==> config.mk <==
export PLATFORM = asap7
export DESIGN_NAME = wr_port_arbiter
export DESIGN_NICKNAME = d
export VERILOG_FILES = /design/src/rtl/wr_arb_pkg.sv /design/src/rtl/wr_port_arbiter_rr_pick.sv /design/src/rtl/wr_port_arbiter.sv
export SDC_FILE = /design/constraint.sdc
export NUM_CORES = 1
export LEC_CHECK = 0
export ABC_CLOCK_PERIOD_IN_PS = 420
export BUFFER_PORTS_ARGS = -buffer_cell BUFx4_ASAP7_75t_R
export CAP_MARGIN = 20
export CORE_MARGIN = 1
export CORE_UTILIZATION = 45
export CORNER = TC
export DETAILED_ROUTE_END_ITERATION = 6
export GPL_TIMING_DRIVEN = 0
export PLACE_DENSITY = 0.79
export SETUP_SLACK_MARGIN = 30.0
export SYNTH_ARGS = -nofsm -noshare
export SYNTH_HDL_FRONTEND = slang
export SYNTH_SLANG_ARGS = --single-unit
==> constraint.sdc <==
# times in ps, capacitances in fF
create_clock -name wr_clk -period 420 [get_ports wr_clk]
set_clock_uncertainty 5 [all_clocks]
set_input_delay 42 -clock wr_clk [delete_from_list [all_inputs] [get_ports wr_clk]]
set_output_delay 42 -clock wr_clk [all_outputs]
set_load 2 [all_outputs]
==> src/rtl/wr_arb_pkg.sv <==
// Shared definitions for the FIFO write-port arbiter.
//   arb_state_e : arbiter FSM encoding (idle / port locked to one requester)
//   gid_width() : width of a requester index for a given requester count
package wr_arb_pkg;

    typedef enum logic {
        ST_IDLE = 1'b0,
        ST_LOCK = 1'b1
    } arb_state_e;

    function automatic int gid_width(input int n);
        return (n > 1) ? $clog2(n) : 1;
    endfunction

endpackage

==> src/rtl/wr_port_arbiter_rr_pick.sv <==
// Combinational round-robin picker.
// Scans requesters starting one past last_grant and wrapping, returns the
// first asserted index.
//   req        in   N    request vector
//   last_grant in   GW   index granted most recently
//   pick_valid out  1    at least one request asserted
//   pick_idx   out  GW   winning index (0 when pick_valid=0)
module rr_pick
    import wr_arb_pkg::*;
#(
    parameter int N  = 4,
    parameter int GW = gid_width(N)
) (
    input  logic [N-1:0]  req,
    input  logic [GW-1:0] last_grant,
    output logic          pick_valid,
    output logic [GW-1:0] pick_idx
);

    int            cand;
    logic [GW-1:0] cand_idx;

    always_comb begin
        pick_valid = 1'b0;
        pick_idx   = '0;
        cand       = 0;
        cand_idx   = '0;
        // k runs 1..N so last_grant itself is checked last.
        for (int k = 1; k <= N; k++) begin
            cand     = (int'(last_grant) + k) % N;
            cand_idx = GW'(cand);
            if (!pick_valid && req[cand_idx]) begin
                pick_valid = 1'b1;
                pick_idx   = cand_idx;
            end
        end
    end

endmodule

==> src/rtl/wr_port_arbiter.sv <==
// Shares the async FIFO write port among NUM_REQ requesters.
// Round-robin arbitration with packet lock: the owner keeps the port until
// its last beat or MAX_BURST beats, whichever comes first.
//   wr_clk     in   1                   write-domain clock
//   rst_n      in   1                   synchronous active-low reset
//   req_valid  in   NUM_REQ             per-requester data valid
//   req_last   in   NUM_REQ             per-requester last beat of packet
//   req_data   in   NUM_REQ*DATA_WIDTH  requester i at [i*DATA_WIDTH +: DATA_WIDTH]
//   req_ready  out  NUM_REQ             one-hot or zero
//   full       in   1                   FIFO full flag
//   wr_en_sys  out  1                   FIFO write request
//   wr_data    out  DATA_WIDTH          FIFO write data
//   grant_id   out  GID_WIDTH           current owner (valid while busy)
//   busy       out  1                   port locked to grant_id
//
// state   | meaning
// IDLE    | no owner; arbitrate among valid requesters (no data accepted)
// LOCK    | port owned by grant_id; beats pass through until release
module wr_port_arbiter
    import wr_arb_pkg::*;
#(
    parameter  int NUM_REQ    = 4,
    parameter  int DATA_WIDTH = 8,
    parameter  int MAX_BURST  = 8,
    parameter  int CNT_WIDTH  = 4,
    localparam int GID_WIDTH  = gid_width(NUM_REQ)
) (
    input  logic                          wr_clk,
    input  logic                          rst_n,
    input  logic [NUM_REQ-1:0]            req_valid,
    input  logic [NUM_REQ-1:0]            req_last,
    input  logic [NUM_REQ*DATA_WIDTH-1:0] req_data,
    output logic [NUM_REQ-1:0]            req_ready,
    input  logic                          full,
    output logic                          wr_en_sys,
    output logic [DATA_WIDTH-1:0]         wr_data,
    output logic [GID_WIDTH-1:0]          grant_id,
    output logic                          busy
);

    localparam logic [CNT_WIDTH-1:0] BURST_LAST = CNT_WIDTH'(MAX_BURST - 1);

    arb_state_e           state_q, state_d;
    logic [GID_WIDTH-1:0] grant_q, grant_d;
    logic [GID_WIDTH-1:0] last_grant_q, last_grant_d;
    logic [CNT_WIDTH-1:0] beat_cnt_q, beat_cnt_d;
    logic                 pick_valid;
    logic [GID_WIDTH-1:0] pick_idx;

    rr_pick #(
        .N  (NUM_REQ),
        .GW (GID_WIDTH)
    ) u_rr_pick (
        .req        (req_valid),
        .last_grant (last_grant_q),
        .pick_valid (pick_valid),
        .pick_idx   (pick_idx)
    );

    always_ff @(posedge wr_clk) begin
        if (!rst_n) begin
            state_q      <= ST_IDLE;
            grant_q      <= '0;
            last_grant_q <= GID_WIDTH'(NUM_REQ - 1);
            beat_cnt_q   <= '0;
        end else begin
            state_q      <= state_d;
            grant_q      <= grant_d;
            last_grant_q <= last_grant_d;
            beat_cnt_q   <= beat_cnt_d;
        end
    end

    // Handshake outputs are gated by rst_n directly so nothing is written
    // in a reset cycle even while the registers still show LOCK.
    always_comb begin
        state_d      = state_q;
        grant_d      = grant_q;
        last_grant_d = last_grant_q;
        beat_cnt_d   = beat_cnt_q;
        req_ready    = '0;
        wr_en_sys    = 1'b0;
        case (state_q)
            ST_IDLE: begin
                if (pick_valid) begin
                    state_d    = ST_LOCK;
                    grant_d    = pick_idx;
                    beat_cnt_d = '0;
                end
            end
            ST_LOCK: begin
                req_ready[grant_q] = ~full & rst_n;
                wr_en_sys          = req_valid[grant_q] & ~full & rst_n;
                if (wr_en_sys) begin
                    beat_cnt_d = beat_cnt_q + 1'b1;
                    if (req_last[grant_q] || (beat_cnt_q == BURST_LAST)) begin
                        state_d      = ST_IDLE;
                        last_grant_d = grant_q;
                    end
                end
            end
            default: state_d = ST_IDLE;
        endcase
    end

    always_comb begin
        wr_data = '0;
        for (int i = 0; i < NUM_REQ; i++) begin
            if (grant_q == GID_WIDTH'(i)) begin
                wr_data = req_data[i*DATA_WIDTH +: DATA_WIDTH];
            end
        end
    end

    assign grant_id = grant_q;
    assign busy     = (state_q == ST_LOCK);

endmodule

; Word-level counts from Yosys, hierarchy flattened
; Index checks and enable logic that the tools add are counted.
[word_totals]
elab_cells = 74
reg_bits = 9
input_bits = 43
[classes]
bitwise_logic = 6
n_addsub = 5
n_eq_ne = 6
order_cmp = 6
n_reduce_logical = 12
mux = 35
[ops]
columns = operator, count
row1 = $mux W8, 4
row2 = $lt A2 B3 Y1 const B, 5
row3 = $mux W1, 15
row4 = $bmux W1 S2, 6
row5 = $mux W4, 3
row6 = $mux W2, 4
row7 = $pmux W4 S2, 1
row8 = $add A2 B1 Y2 const B, 2
row9 = $add A2 B2 Y2 const B, 2
row10 = $add A4 B1 Y4 const B, 1
row11 = $and A4 B4 Y4, 1
row12 = $eq A2 B2 Y1 const B, 2
row13 = $eq A4 B3 Y1 const B, 1
row14 = $logic_and A1 B1 Y1, 4
row15 = $reduce_and A2 Y1, 2
row16 = $and A1 B1 Y1, 3
row17 = $logic_not A1 Y1, 3
row18 = $reduce_and A3 Y1, 1
row19 = $demux W1 S2, 1
row20 = $eq A2 B1 Y1 const B, 1
row21 = $ge A2 B1 Y1 const B, 1
row22 = $logic_not A2 Y1, 1
row23 = $ne A2 B1 Y1 const B, 1
row24 = $ne A2 B2 Y1 const B, 1
row25 = other kinds (3), 4

; Depth between registers and ports, before layout
; Gate-level depths: netlist of the first run.
[logic_depth]
ltp_word = 15
mapped_depth = 8
depth_no_buf = 6

; By module
; Synthesis of the first run repeated with hierarchy kept, for this count alone.
[hier_totals]
cells_unflattened = 142
area_unflattened_um2 = 14.478
[by_module_without_submodules]
columns = mod, cells_per_inst, area_each_um2, n_inst, seq_area_each_um2
row1 = wr_port_arbiter, 126, 13.180, 1, 2.624
row2 = rr_pick, 16, 1.298, 1, 0.000

; Worst setup path before layout of the first run
; OpenSTA, ideal clock, no wires.
[synth_timing]
path_kind = flip-flop to flip-flop
start = register grant_q[0] (netlist: grant_id[0])
end = register beat_cnt_q[2]
stages_incl_launch_ff = 8
synth_period_minus_slack_ps = 254.3
arrival_ps = 229.0
t_required_ps = 394.7
slack_ps = 165.7
cell_sequence = DFFHQNx1 INVx1 OA211x2 OR3x1 BUFx6f INVx8 AND3x1 AO221x2
[synth_between]
elab_chain_len = 6
[synth_lines]
columns = element, line_no
row1 = "start, declared", wr_port_arbiter.sv:44  ; logic [GID_WIDTH-1:0] grant_q, grant_d;
row2 = "start signal, assigned", wr_port_arbiter.sv:68  ; grant_q <= grant_d;
row3 = $bmux W1 S2, wr_port_arbiter.sv:93  ; wr_en_sys = req_valid[grant_q] & ~full & rst_n;
row4 = $mux W1 (implied by the code), wr_port_arbiter.sv:93
row5 = $and A1 B1 Y1 (2 in a row), wr_port_arbiter.sv:93
row6 = $ne A2 B1 Y1 (no line), n/a
row7 = $reduce_and A2 Y1 (no line), n/a
row8 = "end signal, assigned", wr_port_arbiter.sv:70  ; beat_cnt_q <= beat_cnt_d;
row9 = "end, declared", wr_port_arbiter.sv:46  ; logic [CNT_WIDTH-1:0] beat_cnt_q, beat_cnt_d;
; Every way passes these cells. The select of a mux whose other input is x is not followed.
; A chain may end at the register's enable or synchronous reset.

; Worst setup path in the final report of the first run
[layout_timing]
start = register grant_q[1] (netlist: grant_id[1])
end = output port wr_data[7]
[layout_between]
elab_chain_len = 5
[layout_lines]
columns = element, line_no
row1 = $logic_not A2 Y1, wr_port_arbiter.sv:109  ; if (grant_q == GID_WIDTH'(i)) begin
row2 = $mux W8 (3 in a row), wr_port_arbiter.sv:109
row3 = $mux W8 (*), wr_port_arbiter.sv:109
row4 = "end, declared", wr_port_arbiter.sv:36  ; output logic [DATA_WIDTH-1:0] wr_data,
; Every way passes the cells marked *; elsewhere a longest branch is shown, timed or not.

==> reports/results.txt, run 1 <==
status = finished, final reports clean
critical path arrival = 284 ps
Worst setup startpoint = grant_id[1]
Via Count = 1516
fill count = 178
RSZ-0062 raised after global routing = no
synth warn = 1
min-delay worst type = primary input to flip-flop
TritonCTS Sinks = 9
area growth from synthesis to final layout = 50.10%
worst reg-to-reg path cell count = 7
I/O Buffers = 58
Rows = 20
Die ar. = 59.60 um^2
max-slew violations = 0
setup TNS = 0 ps
final non-filler cell total = 244
DRT Pass-1 Iters = 2
cell area after synthesis = 14.73 um^2
fmax = 3.021 GHz
core area = 30.62 um^2
I/O pins = 59
reg2reg end = beat_cnt_q[2]
initial drt markers = 55
GR peak layer = M2
max-cap viol count = 0
flops & latches, synth = 9
cells after synthesis = 142
Syn Area/Cell = 0.1037 um^2
Post-CTS Setup Bufs = 0
total gr overflow = 0
DRT Wirelength = 416 um
Antenna Nets Post-Route = 0
wire per inst = 1.705 um
CTS tree = done
Die Width = 7.720 um
Max VDD drop = 0.002882 V
endpoints failing setup = 0
chip height = 7.720 um
Via density = 6.213
Static Leak = 21.43 nW
number of distinct library cells after synthesis = 24
fin crit share = 78.81%
Worst slew margin = 81.52%
Slew @ Worst Pin = 59.12 ps
DRC Markers = 0
reg2reg start = grant_id[0]
Final HPWL DP = 339.2 um
CTS resizes = 0
PwrDens = 4789 nW/um^2
clock edge transition at the registers on the reported setup and hold paths = 20 ps
Skew-Pair Late Insertion Delay = 40 ps
M2 global-route usage = 19.12%
post-synthesis sequential area ratio = 17.82%
H-tree depth = 1
largest net degree at the start of global routing = 11
critical-path maximum fanout = 10
net count after synthesis = 185
first-pass GRT wire length = 676 um
CTS max path bufs = 2
Inserted Clock Buffers = 3
Req. time, crit path = 373 ps
Crit Path Class = flip-flop to output pin
Tmin final = 331.0 ps
crit path to = wr_data[7]
Final GP Congestion = 0.5057
M3 usage in global routing = 18.37%
placed cells = 240
Post-CTS Hold Buffers = 0
Setup crit end kind = output pin
Antenna Cells = 0
crit path launch type = flip-flop
Fin. Hold Viols = 0
final layout net count = 248
share of layout cells above drive strength 1 = 61.27%
starting density of the core = 48.10%
total track usage = 8.919%
reg2reg setup slack = 154 ps
clk root buf = BUFx2
M4 usage = 3.013%
vias in the first global route = 1488
state kept, by name, summed over array words and instances (netlist names):
register / flops
beat_cnt_q: 4
grant_id: 2
last_grant_q: 2
busy: 1
cell families (layout without fill, tap and decap cells):
family	after synthesis	in the layout	synth area share, %
buf+inv	23	85	10.30
simple gates	54	54	32.48
compound gates	56	56	39.41
flops	9	9	17.82
cells in the final DEF, fill, tap and decap left out, drive strengths merged, types with 3 or more instances in the layout:
master / count
BUF: 71
AO21: 24
AND2: 18
INV: 14
OA21: 13
OR2: 10
OA211: 9
DFFHQN: 9
AND3: 7
OR3: 5
NAND2: 5
NOR2: 5
AND4: 3
AO32: 3
per-layer routing:
metal  vias up  wire (um)
M3         107        205
M4          36         44
M6           0          0
M7           -          0
M1         622          -
M2         751        147
M5           0         19
through the flow:
step / total power, W / cell area [um^2] / setup slack, ps / utilization, % / hold slack (ps)
2_1_floorplan: 0.00006499 / 14.73 / 165.7 / - / 63.45
3_3_place_gp: 0.00008708 / 21.81 / 139.3 / 71.24 / 67.91
3_5_place_dp: 0.00008777 / 21.81 / 136.4 / 71.24 / 68.75
4_1_cts: 0.0001061 / 22.10 / 90.33 / 72.19 / 46.62
5_1_grt: 0.0001094 / 22.10 / 77.63 / 72.19 / 47.31
6_report: 0.0001059 / 22.10 / 88.99 / 72.19 / 47.13
area by class of cell:
class                   count  area (um^2)  share of cell area [%]
clock buffers               4       0.2916                   1.319
inverters                  14       0.7144                   3.232
repair buffers             58        5.919                   26.78
flip-flops and latches      9        2.624                   11.87
well taps                  40        1.166                   5.277
plain buffers               9       0.8019                   3.628
multi-input cells         110        10.59                   47.89
worst max-delay path, cell delays in order, from the launching register on:
cell	delay, ps
DFFHQNx1	56
BUFx6f	24
INVx1	13
BUFx2	33
BUFx2	38
AO21x1	28
OA21x2	24
BUFx4	27
power breakdown:
group,switching (W),internal (W),leakage [nW]
clock network,0.00000927,0.00000962,0.273
logic,0.0000219,0.0000363,19.2
registers,0.00000174,0.0000270,1.99
synthesized netlist by cell type:
cell type,instances,area [um^2]
AND3x1,7,0.6124
INVx1,13,0.5686
OR2x2,10,0.8748
AND4x1,3,0.3062
AO21x1,23,2.012
OR3x1,5,0.4374
BUFx6f,2,0.2916
OAI21x1,1,0.1166
AOI211x1,1,0.1750
OR4x1,1,0.1021
INVx8,1,0.1458
AO22x2,1,0.1458
AO22x1,1,0.1312
OA211x2,9,1.050
AOI21x1,2,0.2333
BUFx2,7,0.5103
NAND2x1,5,0.4374
NOR2x1,5,0.4374
AND2x2,18,1.575
DFFHQNx1,9,2.624
AO221x2,1,0.1604
OA21x2,13,1.327
AO32x1,3,0.3499
AO21x2,1,0.1021
how the worst min path moves through the flow:
stage / end / depth (start not counted) / slack (ps) / start
finish: beat_cnt_q[0] / 4 / 47 / rst_n
global route: beat_cnt_q[0] / 4 / 47 / rst_n
CTS: beat_cnt_q[0] / 4 / 47 / rst_n
detailed placement: beat_cnt_q[1] / 2 / 69 / beat_cnt_q[1]
global placement: beat_cnt_q[1] / 2 / 68 / beat_cnt_q[1]
floorplan: beat_cnt_q[0] / 3 / 63 / rst_n
(Power assumes the default switching activity.)
==> run 2, diff against run 1 <==
- ABC_AREA: default -> 1
- ABC_CLOCK_PERIOD_IN_PS: 420 -> 300
- PLACE_DENSITY: 0.79 -> 0.78
- clock period: 420 -> 300 ps (I/O delays scaled with it)
==> reports/results.txt, run 2 <==
max reg flops = 4 (unchanged)
Fin. Hold Viols = 0 (unchanged)
ys flop type = DFFHQNx1
status = finished, final reports clean
initial drt markers = 16 (-71%)
Final GP Congestion = 0.5184 (+2.5%)
Antenna Nets Post-Route = 0 (unchanged)
pre-CTS setup slack = 34.96 ps (-101.4 ps)
DRT Pass-1 Iters = 2 (unchanged)
Crit Path Class = flip-flop to output pin
Flop pwr share = 22.8% (-4.3 points)
Tmin final = 272.3 ps
crit path launch type = flip-flop
final layout net count = 283 (+14%)
Finished Cell Area = 27.61 um^2 (+25%)
Skew-Pair Late Insertion Delay = 39 ps (about the same)
clock network power share = 15.3% (-2.5 points)
Req. time, crit path = 265 ps (-108 ps)
Die ar. = 70.24 um^2 (+18%)
clk root buf = BUFx2
setup TNS = 0 ps (unchanged)
Inserted Clock Buffers = 3 (unchanged)
Pint = 0.0001072 W (+47%)
critical path arrival = 237 ps (-47 ps)
post-synth top area share = 14.32% (-3.5 points)
post-synthesis sequential area ratio = 14.32% (-3.5 points)
Area contributors post-synth = DFFHQNx1, NAND2x1, NOR2x1, AO21x1, OAI21x1
Max VDD drop = 0.002071 V (-28%)
highest-count cells in the layout ignoring fill and taps = BUFx4, NAND2x1, NOR2x1
fin crit share = 90.75%
Comb pwr share = 61.8% (+6.8 points)
number of distinct library cells after synthesis = 28 (+17%)
most common cell after layout, fill and taps aside = BUFx4
Via density = 6.123 (-1.5%)
flops & latches, synth = 9 (unchanged)
reg2reg end = grant_id[0]
Commonest cells post-synth = NAND2x1, NOR2x1, AO21x1
chip height = 8.381 um (+8.6%)
Switch Pwr = 0.00006407 W (+94%)
RSZ-0062 raised after global routing = yes
slowest stage delay, CP = 55 ps (about the same)
core area = 39.23 um^2 (+28%)
endpoints failing setup = 0 (unchanged)
critical-path maximum fanout = 5 (-5)
vias in the first global route = 1727 (+16%)
Async SR Flop Fraction = 0% (unchanged)
Via Count = 1745 (+15%)
Worst path most repeated cell = BUFx6f
area leader, netlist = DFFHQNx1
Syn Area/Cell = 0.1131 um^2 (+9.1%)
worst reg-to-reg path cell count = 9 (+2)
Setup crit end kind = output pin
worst min-delay path endpoint = busy
starting density of the core = 46.71% (-1.4 points)
largest net degree at the start of global routing = 11 (unchanged)
total track usage = 8.708% (-0.21 points)
Min Hold Slack = 16.53 ps (-30.60 ps)
PwrDens = 6204 nW/um^2 (+30%)
WHS Path Cells = 2 (-2)
Worst slew margin = 81.87% (+0.35 points)
DRC Markers = 0 (unchanged)
Static Leak = 27.09 nW (+26%)
area growth from synthesis to final layout = 50.68%
cell area after synthesis = 18.33 um^2 (+24%)
cell breakdown of the critical path = BUFx6f -> NOR2x2 -> BUFx6f -> AO22x1 -> AO221x1 -> BUFx4f
Die Width = 8.381 um (+8.6%)
clock edge transition at the registers on the reported setup and hold paths = 19 ps (about the same)
CTS max path bufs = 2 (unchanged)
Post-DP Area = 25.59 um^2 (+17%)
min-delay worst type = primary input to flip-flop
max-slew violations = 0 (unchanged)
H-tree depth = 1 (unchanged)
final worst-path setup slack = 27.75 ps (-61.24 ps)
most frequent cell after synthesis = NAND2x1
total power = 0.0001713 W (+62%)
critical path's slowest cell = DFFHQNx1
TritonCTS Sinks = 9 (unchanged)
reg2reg setup slack = 46 ps (-108 ps)
max-cap viol count = 0 (unchanged)
min-delay src = rst_n
Antenna Cells = 0 (unchanged)
I/O Buffers = 58 (unchanged)
cells after synthesis = 162 (+14%)
Final HPWL DP = 391.2 um (+15%)
share of layout cells above drive strength 1 = 45.19% (-16 points)
CTS tree = done
total gr overflow = 0 (unchanged)
Largest Register = beat_cnt_q
I/O pins = 59 (unchanged)
first-pass GRT wire length = 780 um (+15%)
Slew @ Worst Pin = 58.01 ps (-1.110 ps)
fmax = 3.673 GHz
Post-CTS Hold Buffers = 0 (unchanged)
switching share of power = 37.40% (+6.3 points)
DRT Wirelength = 484 um (+16%)
wire per inst = 1.698 um (-0.39%)
synth warn = 1 (unchanged)
net count after synthesis = 205 (+11%)
Rows = 23 (+15%)
reg2reg start = last_grant_q[0]
fill count = 218 (+22%)
==> run 2: cell count changes after synthesis, moves of 7 or more <==
cell     delta
OR2x2      -10
OA211x2     -9
AND3x1      -7
OA21x2     -13
AO22x1      +7
NOR2x1     +20
NAND2x1    +22
AO21x1      -7
AND2x2     -16
BUFx2       -7
AOI21x1     +7
OAI21x1    +11
==> run 2: kinds of logic after synthesis <==
family | synth area share (%)
AO/OA/AOI/OAI | 37.07
XOR/XNOR | 1.750
buffers and inverters | 9.626
flip-flops | 14.32
AND/OR/NAND/NOR | 37.23
==> run 2: worst max path at each step <==
stage | slack (ps) | startpoint | depth (start not counted) | end
after detailed placement | 35 | grant_id[1] | 8 | beat_cnt_q[2]
after global routing | 20 | grant_id[1] | 6 | wr_data[6]
after floorplan | 54 | last_grant_q[0] | 9 | grant_id[0]
final | 28 | grant_id[0] | 6 | wr_data[5]
after global placement | 36 | grant_id[1] | 8 | beat_cnt_q[1]
after CTS | 27 | grant_id[0] | 6 | wr_data[5]
==> run 2: area by class of cell <==
cell class / count / area, um^2 / area share, %
tap: 46 / 1.341 / 4.857
buffer: 5 / 0.7290 / 2.640
sequential: 9 / 2.624 / 9.504
timing repair buffer: 72 / 7.363 / 26.66
multi-input combinational: 130 / 14.14 / 51.21
inverter: 19 / 1.123 / 4.065
clock buffer: 4 / 0.2916 / 1.056
==> run 2: power groups by stage <==
stage                     sequential, W  combinational [W]  clock (W)
final                         0.0000391           0.000106  0.0000262
after floorplan               0.0000407          0.0000604          0
after global placement        0.0000408          0.0000940          0
after detailed placement      0.0000408          0.0000949          0
after global routing          0.0000392           0.000110  0.0000279
after CTS                     0.0000392           0.000102  0.0000264
==> run 2: routing by layer <==
| metal | share of wire, % | wire [um] | GRT usage (%) |
|---|---|---|---|
| M2 | 35 | 171 | 19.01 |
| M3 | 47 | 228 | 18.55 |
| M4 | 15 | 71 | 2.641 |
| M5 | 2.7 | 13 | 1.890 |
| M6 | 0 | 0 | 0 |
| M7 | 0 | 0 | 0 |
==> run 2: per-stage QoR <==
stage	utilization, %	instances
floorplan	-	162
global placement	65.22	266
detailed placement	65.22	266
CTS	69.23	281
global route	70.38	285
finish	70.38	285
==> run 2: timing repair <==
action,4_1_cts,5_1_grt
cloned,2,0
gates resized for setup,9,3
pin swaps,4,2
setup endpoints to repair,11,8
setup buffers,9,4
==> run 2: worst max-delay path, delay by kind of cell, from the launching register on <==
family | cells | cell delay [ps]
AO/OA/AOI/OAI | 2 | 57
buffers and inverters | 3 | 67
flip-flops | 1 | 55
AND/OR/NAND/NOR | 1 | 17
==> run 3, diff against run 2 <==
- PLACE_DENSITY: 0.78 -> 0.79
- SYNTH_HIERARCHICAL: default -> 1
- SYNTH_MINIMUM_KEEP_SIZE: default -> 0
==> reports/results.txt, run 3 <==
Skew-Pair Late Insertion Delay = 39 ps (about the same)
Via Count = 1722 (-1.3%)
Via density = 5.779 (-5.6%)
Syn Area/Cell = 0.1070 um^2 (-5.4%)
most frequent cell after synthesis = NOR2x1
wire per inst = 1.581 um (-6.9%)
Crit Path Class = flip-flop to output pin
starting density of the core = 45.95% (-0.76 points)
Die Width = 8.302 um (-0.94%)
crit path launch type = flip-flop
M2 global-route usage = 19.20% (+0.19 points)
most common cell after layout, fill and taps aside = BUFx4
critical-path maximum fanout = 8 (+3)
DRT Wirelength = 471 um (-2.7%)
ys flop type = DFFHQNx1
CTS tree = done
highest-count cells in the layout ignoring fill and taps = BUFx4, NOR2x1, BUFx3
area growth from synthesis to final layout = 64.03%
setup TNS = 0 ps (unchanged)
Antenna Nets Post-Route = 0 (unchanged)
Commonest cells post-synth = NOR2x1, INVx1, NAND2x1, OAI21x1, AND2x2
WHS Path Cells = 3 (+1)
status = finished, final reports clean
min-delay worst type = primary input to flip-flop
Final GP Congestion = 0.5332 (+2.9%)
H-tree depth = 1 (unchanged)
Max VDD drop = 0.001982 V (-4.3%)
cell area after synthesis = 17.88 um^2 (-2.5%)
Req. time, crit path = 265 ps (about the same)
Crit. path cell count = 7 (+1)
Async SR Flop Fraction = 0% (unchanged)
post-synth top area share = 14.68% (+0.36 points)
M3 usage in global routing = 17.78% (-0.76 points)
largest net degree at the start of global routing = 11 (unchanged)
Area contributors post-synth = DFFHQNx1, NOR2x1, OAI21x1, NAND2x1, AND2x2
I/O Buffers = 58 (unchanged)
Inserted Clock Buffers = 3 (unchanged)
Static Leak = 30.26 nW (+12%)
share of layout cells above drive strength 1 = 57.14% (+12 points)
Final HPWL DP = 356.7 um (-8.8%)
critical path arrival = 240 ps (+3 ps)
max-slew violations = 0 (unchanged)
Fin. Hold Viols = 0 (unchanged)
clock edge transition at the registers on the reported setup and hold paths = 19 ps (about the same)
Slew @ Worst Pin = 46.89 ps (-11.12 ps)
endpoints failing setup = 0 (unchanged)
crit path buf inv count = 4 (+1)
total track usage = 8.485% (-0.22 points)
total gr overflow = 0 (unchanged)
flops & latches, synth = 9 (unchanged)
RSZ-0062 raised after global routing = yes
chip height = 8.302 um (-0.94%)
I/O pins = 59 (unchanged)
synth warn = 33 (+32)
cells after synthesis = 167 (+3.1%)
first-pass GRT wire length = 752 um (-3.6%)
Largest Register = beat_cnt_q
DRC Markers = 0 (unchanged)
GR peak layer = M2
fin crit share = 91.66% (+0.91 points)
CTS max path bufs = 2 (unchanged)
Worst slew margin = 85.35% (+3.5 points)
max reg flops = 4 (unchanged)
slowest stage delay, CP = 54 ps (about the same)
post-synthesis sequential area ratio = 14.68% (+0.36 points)
fmax = 3.637 GHz (-0.99%)
M4 usage = 2.012% (-0.63 points)
core area = 38.90 um^2 (-0.85%)
Tmin final = 275.0 ps (+2.721 ps)
final layout net count = 296 (+4.6%)
cell breakdown of the critical path = BUFx3 -> BUFx6f -> NAND2x2 -> INVx3 -> AO22x1 -> OR3x1 -> BUFx4f
total power = 0.0001848 W (+7.9%)
worst reg-to-reg path cell count = 10 (+1)
number of distinct library cells after synthesis = 27 (-3.6%)
critical path's slowest cell = DFFHQNx1
area leader, netlist = DFFHQNx1
TritonCTS Sinks = 9 (unchanged)
Antenna Cells = 0 (unchanged)
Setup crit end kind = output pin
clk root buf = BUFx2
vias in the first global route = 1667 (-3.5%)
max-cap viol count = 0 (unchanged)
Rows = 23 (unchanged)
Die ar. = 68.92 um^2 (-1.9%)
PwrDens = 6302 nW/um^2 (+1.6%)
net count after synthesis = 210 (+2.4%)
CP top delay family = buffers and inverters
initial drt markers = 12 (-4)
DRT Pass-1 Iters = 2 (unchanged)
==> run 3: cell types whose count changed after synthesis, moves of 3 or more <==
cell | before | now
AND2x2 | 2 | 15
NAND2x1 | 27 | 16
AO21x1 | 16 | 7
INVx1 | 15 | 21
OA21x2 | 0 | 6
AND3x1 | 0 | 5
AOI22x1 | 4 | 0
BUFx6f | 4 | 0
OAI21x1 | 12 | 16
BUFx2 | 0 | 3
NAND2x2 | 4 | 1
==> run 3: worst min-delay path, cell delays in order <==
cell and delay [ps]:
BUFx4 28, OAI21x1 11, NOR2x2 8
==> run 3: area by class of cell <==
| type | instances | area [um^2] |
|---|---|---|
| Fill cell | 216 | 9.579 |
| Buffer | 5 | 0.7873 |
| Inverter | 24 | 1.268 |
| Timing Repair Buffer | 80 | 8.544 |
| Sequential cell | 9 | 2.624 |
| Clock buffer | 4 | 0.2916 |
| Multi-Input combinational cell | 130 | 14.46 |
| Tap cell | 46 | 1.341 |
==> run 3: timing repair <==
item                                   4_1_cts  5_1_grt
endpoints found under the hold margin        0        0
setup buffers                               19        3
hold buffers                                 0        0
setup endpoints to repair                   12       11
resized for setup                           30       12
cloned                                       1        0
pin swaps                                   11       15
==> run 3: logic make-up (layout without fill, tap and decap cells) <==
| kind of cell | after synthesis | after routing | share of synthesized area [%] |
|---|---|---|---|
| AOI/OAI and AO/OA | 48 | 48 | 31.08 |
| and+or+nand+nor | 79 | 80 | 42.82 |
| DFF | 9 | 9 | 14.68 |
| buffers and inverters | 29 | 113 | 9.462 |
| xor gates and xnor gates | 2 | 2 | 1.958 |
==> run 3: layer usage <==
layer  vias to the layer above  wire (um)
M1                         714          -
M2                         890        183
M3                         102        224
M4                          16         50
M5                           0         12
M6                           0          0
M7                           -          0
==> run 3: through the flow <==
step | util, % | worst slack (ps) | hold WS [ps] | cells | cell area [um^2]
3_3_place_gp | 65.74 | 12.45 | 60.81 | 271 | 25.57
2_1_floorplan | - | 31.72 | 26.80 | 167 | 18.31
6_report | 75.37 | 25.03 | 17.82 | 298 | 29.32
4_1_cts | 73.50 | 21.94 | 17.91 | 295 | 28.59
5_1_grt | 75.37 | 18.48 | 17.72 | 298 | 29.32
3_5_place_dp | 65.74 | 11.43 | 61.62 | 271 | 25.57
==> run 3: worst paths after layout <==
| kind | start | endpoint | slack (ps) |
|---|---|---|---|
| worst max register to register | last_grant_q[0] | beat_cnt_q[3] | 29 |
| worst min register to register | last_grant_q[1] | last_grant_q[1] | 61 |
| worst min-delay path | rst_n | beat_cnt_q[3] | 18 |
| worst max-delay path | grant_id[0] | wr_data[1] | 25 |
==> run 3: power by group <==
part / switching (W) / internal, W
Combinational: 0.0000515 / 0.0000673
Sequential: 0.00000177 / 0.0000383
Clock: 0.0000125 / 0.0000135
Total: 0.0000657 / 0.000119
